--- src/rtl/regfile_wr_arbiter.sv ---
`default_nettype none
`timescale 1ns/1ps
// ============================================================================
// Module      : regfile_wr_arbiter
// Description : Round-robin arbiter sharing the register-file write port
//               between the ALU (A) and load unit (B); registers a one-hot
//               write enable, index and data. x0 is never written.
//               Optional macro REGARB_FWD_EN adds a same-cycle forward port.
// Revision    : 1.0  initial release
// ============================================================================
module regfile_wr_arbiter #(
    parameter int REG_AW = 5,
    parameter int NREGS  = 32,
    parameter int DATA_W = 32
) (
    input  logic              clk,
    input  logic              rst,
    input  logic              hold,
    input  logic              a_valid,
    output logic              a_ready,
    input  logic [REG_AW-1:0] a_rd,
    input  logic [DATA_W-1:0] a_data,
    input  logic              b_valid,
    output logic              b_ready,
    input  logic [REG_AW-1:0] b_rd,
    input  logic [DATA_W-1:0] b_data,
`ifdef REGARB_FWD_EN
    input  logic [REG_AW-1:0] fwd_rs,
    output logic              fwd_hit,
    output logic [DATA_W-1:0] fwd_data,
`endif
    output logic [NREGS-1:0]  wr_en,
    output logic [REG_AW-1:0] wr_rd,
    output logic [DATA_W-1:0] wr_data
);

    logic              r_prio;
    logic [NREGS-1:0]  r_wr_en;
    logic [REG_AW-1:0] r_wr_rd;
    logic [DATA_W-1:0] r_wr_data;

    logic              w_grant_a;
    logic              w_grant_b;
    logic              w_accept;
    logic [REG_AW-1:0] w_sel_rd;
    logic [DATA_W-1:0] w_sel_data;
    logic [NREGS-1:0]  w_dec;

    // r_prio = 1 means B wins a tie; ready is itself the grant.
    always_comb begin
        w_grant_a = 1'b0;
        w_grant_b = 1'b0;
        if (!rst && !hold) begin
            w_grant_a = a_valid && (!b_valid || !r_prio);
            w_grant_b = b_valid && (!a_valid ||  r_prio);
        end
    end

    assign a_ready    = w_grant_a;
    assign b_ready    = w_grant_b;
    assign w_accept   = w_grant_a | w_grant_b;
    assign w_sel_rd   = w_grant_b ? b_rd   : a_rd;
    assign w_sel_data = w_grant_b ? b_data : a_data;

    // Bit 0 is never set so x0 stays hard-wired to zero.
    always_comb begin
        w_dec = '0;
        for (int i = 1; i < NREGS; i++) begin
            w_dec[i] = (w_sel_rd == REG_AW'(i));
        end
    end

    always_ff @(posedge clk) begin
        if (rst) begin
            r_prio    <= 1'b0;
            r_wr_en   <= '0;
            r_wr_rd   <= '0;
            r_wr_data <= '0;
        end else begin
            if (w_grant_a) begin
                r_prio <= 1'b1;
            end else if (w_grant_b) begin
                r_prio <= 1'b0;
            end
            r_wr_en <= w_accept ? w_dec : '0;
            if (w_accept) begin
                r_wr_rd   <= w_sel_rd;
                r_wr_data <= w_sel_data;
            end
        end
    end

    assign wr_en   = r_wr_en;
    assign wr_rd   = r_wr_rd;
    assign wr_data = r_wr_data;

`ifdef REGARB_FWD_EN
    // wr_en is zero for x0 writes, so fwd_rs == 0 can never hit.
    assign fwd_hit  = (|r_wr_en) && (r_wr_rd == fwd_rs) && (fwd_rs != '0);
    assign fwd_data = r_wr_data;
`endif

endmodule
`default_nettype wire
--- config.mk ---
export PLATFORM = asap7
export DESIGN_NAME = regfile_wr_arbiter
export DESIGN_NICKNAME = d
export VERILOG_FILES = /design/src/rtl/regfile_wr_arbiter.sv
export SDC_FILE = /design/constraint.sdc
export NUM_CORES = 1
export LEC_CHECK = 0
export ABC_AREA = 0
export BUFFER_PORTS_ARGS = -buffer_cell BUFx2_ASAP7_75t_R
export CORE_ASPECT_RATIO = 1.2
export CORE_MARGIN = 1
export CORE_UTILIZATION = 45
export CORNER = TC
export CTS_CLUSTER_SIZE = 16
export DETAILED_ROUTE_END_ITERATION = 16
export GPL_TIMING_DRIVEN = 0
export PLACE_DENSITY = 0.78
export SLEW_MARGIN = 25
export SYNTH_ARGS = -nofsm -noshare
export SYNTH_HDL_FRONTEND = slang
export SYNTH_SLANG_ARGS = --single-unit
--- constraint.sdc ---
# times in ps, capacitances in fF
create_clock -name clk -period 260 [get_ports clk]
set_clock_uncertainty 20 [all_clocks]
set_input_delay 26 -clock clk [delete_from_list [all_inputs] [get_ports clk]]
set_output_delay 26 -clock clk [all_outputs]
set_load 10 [all_outputs]
# == Word level (Yosys, flattened, before mapping) ==
# Cells that the tools add are included.
# totals
word_cells,56
reg_bits,70
input_bits,79
output_inout_bits,71
# classes
n_reduce_logical,12
bitwise_logic,2
n_mux,6
n_eq_ne,31
# op_table
operator,count
$eq 5x5->1 const B,16
$eq 5x4->1 const B,8
$mux 32,1
$eq 5x3->1 const B,4
$eq 5x2->1 const B,2
$eq 5x1->1 const B,1
$logic_not 1->1,5
$mux 5,1
$mux 1,4
$logic_and 1x1->1,3
$logic_or 1x1->1,2
$reduce_bool 2->1,1
$reduce_or 2->1,1
$not 1->1,1
$or 1x1->1,1

# == Longest topological paths before layout ==
# Gate-level depths: netlist of the first run.
# depth
depth_word,7
mapped_depth,7
ltp_nobuf,4

# == Worst setup path after synthesis of the first run ==
# OpenSTA, ideal clock, no wires.
# synth_path
kind,reg2out
startpoint,reg r_prio
endpoint,out b_ready
path_stages_with_launch,6
t_arrival_ps,218.6
slack_ps,-4.6
path_buffers,2
t_required_ps,214.0
path_cell_list,DFFHQNx1 NAND2x2 NAND3x1 BUFx6f BUFx2 INVx1
# synth_between
elab_chain_len,3
# synth_lines
element,line,text
start: declaration,37,logic r_prio;
start signal: assignment,75,r_prio <= 1'b0;
start signal: assignment,81,r_prio <= 1'b1;
start signal: assignment,83,r_prio <= 1'b0;
$logic_or 1x1->1,55,w_grant_b = b_valid && (!a_valid || r_prio);
$logic_and 1x1->1,55,
$mux 1,53,if (!rst && !hold) begin
end: declaration,24,"output logic b_ready,"
# No other way between the ends.

# == Worst setup path after layout of the first run ==
# layout_path
startpoint,reg r_prio
endpoint,reg r_wr_en[23] (netlist: wr_en[23])
# layout_between
elab_chain_len,7
elab_cells_between_ends,12
classes_between,eq/ne: 1; mux: 3; bitwise: 2; reduce/logical: 6
# layout_lines
element,line,text
$logic_not 1->1,54,w_grant_a = a_valid && (!b_valid || !r_prio);
$logic_or 1x1->1,54,
$logic_and 1x1->1,54,
$mux 1,53,
$or 1x1->1,61,assign w_accept = w_grant_a | w_grant_b;
$not 1->1 (no line),-,
$reduce_or 2->1 (no line),-,
end signal: assignment,85,r_wr_en <= w_accept ? w_dec : '0;
end: declaration,38,logic [NREGS-1:0] r_wr_en;
# Several ways; a longest one is shown, not always the timed one.
# A chain may end at the register's enable or synchronous reset.

==> results of run 1 <==
## cell type report
cell class / count / area [um^2] / share of cell area
clock buffer: 12 / 1.63 / 0.0243
clock inverter: 4 / 0.321 / 0.00478
multi-input combinational: 212 / 21.0 / 0.313
tie: 1 / 0.0437 / 0.000652
tap: 82 / 2.39 / 0.0357
sequential: 69 / 20.1 / 0.300
inverter: 78 / 3.44 / 0.0513
buffer: 33 / 3.35 / 0.0500
timing repair buffer: 198 / 14.8 / 0.220
## power groups by stage
stage               clock network, mW  logic (mW)  registers, mW
global placement                    0       0.172          0.350
global route                    0.255       0.198          0.338
CTS                             0.244       0.189          0.337
detailed placement                  0       0.173          0.350
floorplan                           0       0.126          0.349
finish                          0.242       0.191          0.337
## layer usage
metal / share of wire / track usage / vias to the layer above
M1: - / - / 1746
M5: 0.056 / 0.0425 / 0
M4: 0.14 / 0.0500 / 84
M7: 0 / 0 / -
M3: 0.48 / 0.194 / 315
M2: 0.33 / 0.195 / 2145
M6: 0 / 0 / 0
## worst max-delay path: stages, from the launching register on
cell      delay, ps
DFFHQNx1         65
NAND2x2          20
BUFx3            28
BUFx4f           27
AND5x1           43
AO21x2           30
AND3x1           29
## logic make-up after synthesis
logic type             after synthesis  synth area share
and+or+nand+nor                    125             0.251
AOI/OAI and AO/OA                   87             0.190
DFF                                 69             0.424
buffers and inverters              111             0.134
other                                1          0.000922
## cells in the final DEF (no fill, tap or decap), types with 10 or more instances in the layout
| cell type | instances |
|---|---|
| DFFHQNx1 | 69 |
| OA211x2 | 38 |
| AND4x1 | 36 |
| BUFx6f | 10 |
| AO21x1 | 36 |
| BUFx3 | 13 |
| INVx1 | 77 |
| AND3x1 | 32 |
| BUFx2 | 204 |
| NAND2x1 | 36 |
## worst max path at each step
stage,startpoint,endpoint,slack [ps],cells after the start
6_report,r_prio$_SDFFE_PP0P_,wr_en[23]$_SDFF_PP0_,-17,6
5_1_grt,r_prio$_SDFFE_PP0P_,b_ready,-26,6
4_1_cts,r_prio$_SDFFE_PP0P_,b_ready,-17,6
3_5_place_dp,r_prio$_SDFFE_PP0P_,b_ready,-19,6
3_3_place_gp,r_prio$_SDFFE_PP0P_,b_ready,-17,6
2_1_floorplan,r_prio$_SDFFE_PP0P_,wr_en[4]$_SDFF_PP0_,0.2,5
## metrics by stage
| step | hold slack, ps | setup TNS [ps] |
|---|---|---|
| after floorplan | 1.69 | 0 |
| after global placement | 25.7 | -740 |
| after detailed placement | 25.3 | -912 |
| after CTS | 0.185 | -254 |
| after global routing | 0.0775 | -602 |
| final | 2.72 | -360 |
## registers in the layout (all words and copies together) (netlist names)
| register | count |
|---|---|
| wr_data | 32 |
| wr_en | 31 |
| wr_rd | 5 |
| r_prio | 1 |
## what timing repair did
action,CTS,global route
gates cloned,0,0
pin swaps,3,3
hold buffers,40,1
setup buffers,8,1
endpoints found under the hold margin,36,1
gates resized for setup,16,8
setup endpoints to repair,64,69
==> results.json, run 1 <==
{
  "outcome": "complete, but fails checks",
  "violations": "setup timing",
  "whs_path_depth": 3,
  "fin_util": 0.649,
  "cts_made_buffers": 9,
  "r2r_end": "wr_en[23]$_SDFF_PP0_",
  "clk_pin_slew_ps": 23,
  "setup_viol": 30,
  "reg2reg_depth": 6,
  "start_kind": "flop",
  "async_reset_ff_frac": 0,
  "clk_latency_ps": 62,
  "slew_violations": 0,
  "synth.area.top_cells": "DFFHQNx1, OA211x2, AND4x1, AO21x1, INVx1",
  "worstMarginPinSlew_ps": 66.3,
  "grt_overflow": 0,
  "p_comb_frac": 0.248,
  "clkSinkCount": 69,
  "max_freq_ghz": 3.60,
  "fp.dieW_um": 11.4,
  "ys_types": 23,
  "min_from": "a_rd[3]",
  "synth.most_common_cell": "INVx1",
  "cts-root-buf": "BUFx4",
  "fin_nets": 681,
  "cp.arrival_ps": 307,
  "switching_share": 0.304,
  "wl_m2_um": 395,
  "port_buffers": 148,
  "yosysWarnings": 1,
  "intPower_uw": 536,
  "p_per_area_mw_per_mm2": 11500,
  "core_area_um2": 103,
  "dieArea_um2": 151,
  "hp-class": "in2reg",
  "synth_top_area_frac": 0.424,
  "layout-drive-gt1-share": 0.498,
  "rows": 41,
  "p_total_uw": 770,
  "critPathKind": "reg2reg",
  "setup_ws_ps": -17.4,
  "peakVddDrop_mv": 5.28,
  "area_growth_pct": 41.3,
  "cts_buffer_depth": 2,
  "drt-total-wl_um": 1210,
  "nFillCells": 527,
  "synth_nets": 472,
  "post-place-ws_ps": -19.5,
  "route.detailed.drc": 0,
  "wl_per_cell_um": 1.75,
  "slew_headroom": 0.793,
  "power.switching_uw": 234,
  "dp.final_hpwl_um": 902,
  "start_util": 0.459,
  "power_frac_seq": 0.438,
  "grt_max_degree": 13,
  "hold_violations": 0,
  "netlist_instances": 393,
  "final_area_um2": 67.1,
  "first_iter_violations": 76,
  "synth_flop_cell": "DFFHQNx1",
  "r2r-start": "r_prio$_SDFFE_PP0P_",
  "yosysSeqAreaShare": 0.424,
  "avgSynthCellArea_um2": 0.121,
  "max_cap_viol_count": 0,
  "critical_path_required_ps": 290,
  "syn_area_um2": 47.5,
  "h-tree-depth": 3,
  "die_h_um": 13.2,
  "reg2reg_slack_ps": -17,
  "stdcell_count": 689,
  "grt_pass1_wl_um": 1890,
  "post-route-period-util": 1.07,
  "vias_per_cell": 6.23,
  "leakage_nw": 62.5,
  "yosys.area.top_type": "DFFHQNx1",
  "vias": 4290,
  "diodes": 0,
  "dpl_cell_area_um2": 60.7,
  "antenna_left": 0,
  "wl_m4_um": 167,
  "min_period_ps": 277,
  "dr.pass1.iters": 4,
  "place_congestion": 0.563,
  "rsz0062_at_grt": "true",
  "worstSetupEndpointType": "flop",
  "synthTopCellsByCount": "INVx1, DFFHQNx1, AO21x1",
  "synth-seq-cells": 69,
  "path_max_fanout": 10,
  "hold_end": "wr_rd[3]$_SDFFE_PP0P_",
  "wl_m3_um": 576,
  "power.share.clock": 0.314,
  "ios": 150,
  "post-place-cells": 623,
  "cts_tree": "done",
  "grt_pass1_vias": 4188,
  "grt.total_usage": 0.0980
}
(Power assumes the default switching activity.)
==> inputs of run 2 (changes only) <==
CORE_UTILIZATION = 46   (was 45)
CTS_BUF_LIST = BUFx2_ASAP7_75t_R   (was default)
PLACE_DENSITY = 0.79   (was 0.78)
==> results.json, run 2 (synthesis results as in run 1) <==
{
  "outcome": "complete, but fails checks",
  "violations": "setup timing",
  "cts_buffer_depth": 2,
  "slew_violations": 0,
  "hp-class": "in2reg",
  "grt_overflow": 0,
  "dpl_cell_area_um2": 60.6,
  "layout_common_cells": "BUFx2, INVx1, DFFHQNx1",
  "clkSinkCount": 69,
  "leakage_nw": 67.4,
  "crit_chain": "NAND2x2 > BUFx6f > BUFx12f > AND5x2 > AO21x2 > AND3x1",
  "gr-max-usage-layer": "M2",
  "fin_nets": 742,
  "clk_latency_ps": 64,
  "p_per_area_mw_per_mm2": 9850,
  "fin_tns_setup_ps": -309,
  "setup_viol": 46,
  "final_area_um2": 72.7,
  "diodes": 0,
  "max_freq_ghz": 3.67,
  "seqCellArea_um2": 20.1,
  "cts_made_buffers": 9,
  "worstSetupEndpointType": "flop",
  "die_h_um": 13.1,
  "start_util": 0.476,
  "p_total_uw": 716,
  "final_common_cell": "BUFx2",
  "h-tree-depth": 3,
  "cts_tree": "done",
  "multiInputGateArea_um2": 22.2,
  "post-place-ws_ps": -18.5,
  "route.detailed.drc": 0,
  "largest_reg_flops": 32,
  "worst_hold_slack_ps": 5.48,
  "nFillCells": 461,
  "setup_ws_ps": -12.2,
  "cts-root-buf": "BUFx2",
  "max_stage_delay_ps": 68,
  "core_area_um2": 99.7,
  "m2_usage": 0.199,
  "grt.total_usage": 0.101,
  "post-place-cells": 621,
  "vias": 4607,
  "worst_path_max_delay_cell": "DFFHQNx1",
  "dp.final_hpwl_um": 886,
  "slew_headroom": 0.818,
  "clk_pin_slew_ps": 36,
  "port_buffers": 148,
  "wl_m4_um": 165,
  "layout-drive-gt1-share": 0.554,
  "dieArea_um2": 148,
  "start_kind": "flop",
  "grt_max_degree": 13,
  "fp.dieW_um": 11.3,
  "critPathKind": "reg2reg",
  "path_max_fanout": 8,
  "critical_path_required_ps": 290,
  "rsz0062_at_grt": "true",
  "grt_pass1_wl_um": 1950,
  "max_cap_viol_count": 0,
  "m4_usage": 0.0441,
  "wl_per_cell_um": 1.74,
  "hold_violations": 0,
  "min_period_ps": 272,
  "rows": 40,
  "ios": 150,
  "drt-total-wl_um": 1300,
  "fin_util": 0.729,
  "antenna_left": 0,
  "wl_m3_um": 632,
  "cp.arrival_ps": 303,
  "grtUsagem3": 0.195,
  "area_growth_pct": 53.2,
  "dr.pass1.iters": 4,
  "place_congestion": 0.562,
  "first_iter_violations": 104,
  "vias_per_cell": 6.16,
  "wl_m2_um": 417,
  "grt_pass1_vias": 4354,
  "worstMarginPinSlew_ps": 58.4,
  "post-route-period-util": 1.05,
  "peakVddDrop_mv": 3.97,
  "stdcell_count": 748
}
-- run 2: cell types whose count changed in the layout (fill, tap and decap cells not counted), sizes merged --
cell / change
INV: +2
BUF: +59
-- run 2: layer usage --
layer  vias to the layer above  part of all wire
M7                           -                 0
M6                           0                 0
M5                           0             0.067
M4                          84              0.13
M3                         326              0.49
M2                        2330              0.32
M1                        1867                 -
-- run 2: layout make-up --
type                    count  area share
plain buffers              32      0.0485
clock buffers              10      0.0100
clock inverters             6     0.00642
inverters                  78      0.0477
multi-input cells         212       0.305
flip-flops and latches     69       0.277
well taps                  80      0.0321
tie cells                   1    0.000601
repair buffers            260       0.273
-- run 2: report_power, final --
part / total [mW] / internal [mW] / switching [mW] / leakage [nW]
Sequential: 0.336 / 0.328 / 0.00854 / 15.3
Clock: 0.163 / 0.0484 / 0.115 / 1.19
Combinational: 0.217 / 0.0978 / 0.119 / 50.9
-- run 2: worst max-delay path, delay by kind of cell (launching register included) --
family	cells	cell delay [ps]
DFF	1	68
AOI/OAI and AO/OA	1	27
and+or+nand+nor	3	93
buffers and inverters	2	47
-- run 2: worst paths after layout --
path                                            start                       end  slack, ps  depth (start not counted)
worst max-delay path              r_prio$_SDFFE_PP0P_      wr_en[20]$_SDFF_PP0_        -12                          6
worst min-delay path                       a_data[17]  wr_data[17]$_SDFFE_PP0P_          5                          4
worst max register to register    r_prio$_SDFFE_PP0P_      wr_en[20]$_SDFF_PP0_        -12                          6
worst min register to register  wr_rd[4]$_SDFFE_PP0P_     wr_rd[4]$_SDFFE_PP0P_         37                          1
-- run 2: timing repair --
action | 4_1_cts | 5_1_grt
gates cloned | 0 | 1
pin swaps | 2 | 29
gates resized for setup | 24 | 30
setup buffers | 7 | 4
hold buffers | 76 | 24
setup endpoints to repair | 70 | 66
endpoints found under the hold margin | 57 | 24
==> inputs of run 3 (changes only) <==
PLACE_DENSITY = 0.84   (was 0.79)
==> results.json, run 3 (synthesis results as in run 1) <==
{
  "nFillCells": 484,
  "critPathBufInv": 2,
  "crit_chain": "NAND2x2 > BUFx3 > BUFx4f > AND5x1 > AO21x2 > AND3x1",
  "cp.arrival_ps": 308,
  "fin_nets": 714,
  "violations": "setup timing",
  "min_period_ps": 280,
  "rsz0062_at_grt": "true",
  "cts_tree": "done",
  "first_iter_violations": 60,
  "worstSetupEndpointType": "flop",
  "grt.total_usage": 0.0983,
  "critPathTopFamily": "simple AND/OR/NAND/NOR gates",
  "critPathKind": "reg2reg",
  "fp.dieW_um": 11.3,
  "antenna_left": 0,
  "post-route-period-util": 1.08,
  "slew_headroom": 0.820,
  "grt_overflow": 0,
  "setup_viol": 28,
  "peakVddDrop_mv": 3.24,
  "dr.pass1.iters": 3,
  "wl_m3_um": 598,
  "drt-total-wl_um": 1250,
  "cts-root-buf": "BUFx2",
  "wl_m2_um": 395,
  "p_total_uw": 693,
  "largest_reg_flops": 32,
  "wl_per_cell_um": 1.73,
  "final_common_cell": "BUFx2",
  "vias": 4462,
  "vias_per_cell": 6.21,
  "die_h_um": 13.1,
  "wl_m4_um": 160,
  "max_freq_ghz": 3.58,
  "post-place-ws_ps": -19.1,
  "route.detailed.drc": 0,
  "worst_path_max_delay_cell": "DFFHQNx1",
  "post-place-cells": 621,
  "clk_pin_slew_ps": 34,
  "path_max_fanout": 10,
  "ios": 150,
  "max_stage_delay_ps": 68,
  "dp.final_hpwl_um": 903,
  "leakage_nw": 63.5,
  "layout_common_cells": "BUFx2, INVx1, DFFHQNx1",
  "hp-class": "in2reg",
  "start_kind": "flop",
  "clk_latency_ps": 62,
  "dieArea_um2": 148,
  "start_util": 0.476,
  "place_congestion": 0.550,
  "slew_violations": 0,
  "area_growth_pct": 44.7,
  "grt_pass1_wl_um": 1910,
  "stdcell_count": 719,
  "final_area_um2": 68.7,
  "outcome": "complete, but fails checks",
  "grt_pass1_vias": 4287,
  "layout-drive-gt1-share": 0.523,
  "core_area_um2": 99.7,
  "critical_path_required_ps": 289,
  "cts_buffer_depth": 2,
  "worstMarginPinSlew_ps": 57.5,
  "fin_util": 0.689,
  "hold_violations": 0,
  "grt_max_degree": 12,
  "clkSinkCount": 69,
  "dpl_cell_area_um2": 60.6,
  "rows": 40,
  "diodes": 0,
  "cts_made_buffers": 9,
  "max_cap_viol_count": 0,
  "h-tree-depth": 3,
  "p_per_area_mw_per_mm2": 10100,
  "port_buffers": 148,
  "setup_ws_ps": -19.7
}
[run 3: timing repair]
action,CTS,global route
hold buffers,52,24
setup buffers,7,0
pin swaps,2,2
endpoints found under the setup margin,64,65
hold endpoints to repair,43,24
gates resized for setup,24,3
[run 3: worst min-delay path, stage by stage]
cell and delay, ps:
BUFx2 15, AND4x1 15, AO21x1 17, OA211x2 30
[run 3: cell type report]
| type | instances | area [um^2] | area share |
|---|---|---|---|
| multi-input combinational | 212 | 21.0 | 0.306 |
| sequential | 69 | 20.1 | 0.293 |
| timing repair buffer | 231 | 17.3 | 0.251 |
| inverter | 78 | 3.47 | 0.0505 |
| buffer | 33 | 3.35 | 0.0488 |
| tap | 80 | 2.33 | 0.0340 |
| clock buffer | 11 | 0.802 | 0.0117 |
| clock inverter | 4 | 0.306 | 0.00446 |
| tie | 1 | 0.0437 | 0.000637 |
[run 3: power breakdown]
group,internal [mW],switching [mW],leakage [nW]
sequential,0.328,0.00868,15.3
clock,0.0483,0.108,1.08
combinational,0.0870,0.113,47.1
[run 3: metrics by stage]
| stage | TNS (ps) | hold slack, ps |
|---|---|---|
| 6_report | -450 | 4.05 |
| 5_1_grt | -659 | -0.0867 |
| 4_1_cts | -393 | 0.269 |
| 3_5_place_dp | -844 | 25.4 |
| 3_3_place_gp | -656 | 24.6 |
| 2_1_floorplan | 0 | 1.69 |
[run 3: per-layer routing]
layer	up-vias	track usage	share of wire
M5	0	0.0539	0.072
M4	90	0.0466	0.13
M6	0	0	0
M2	2228	0.189	0.32
M7	-	0	0
M1	1811	-	-
M3	333	0.194	0.48
[run 3: final timing paths]
check                        startpoint                       to  slack, ps  depth (start not counted)
hold reg to reg   wr_rd[4]$_SDFFE_PP0P_    wr_rd[4]$_SDFFE_PP0P_         40                          1
setup / recovery    r_prio$_SDFFE_PP0P_      wr_en[7]$_SDFF_PP0_        -20                          6
setup reg to reg    r_prio$_SDFFE_PP0P_      wr_en[7]$_SDFF_PP0_        -20                          6
hold / removal                b_data[6]  wr_data[6]$_SDFFE_PP0P_          4                          4
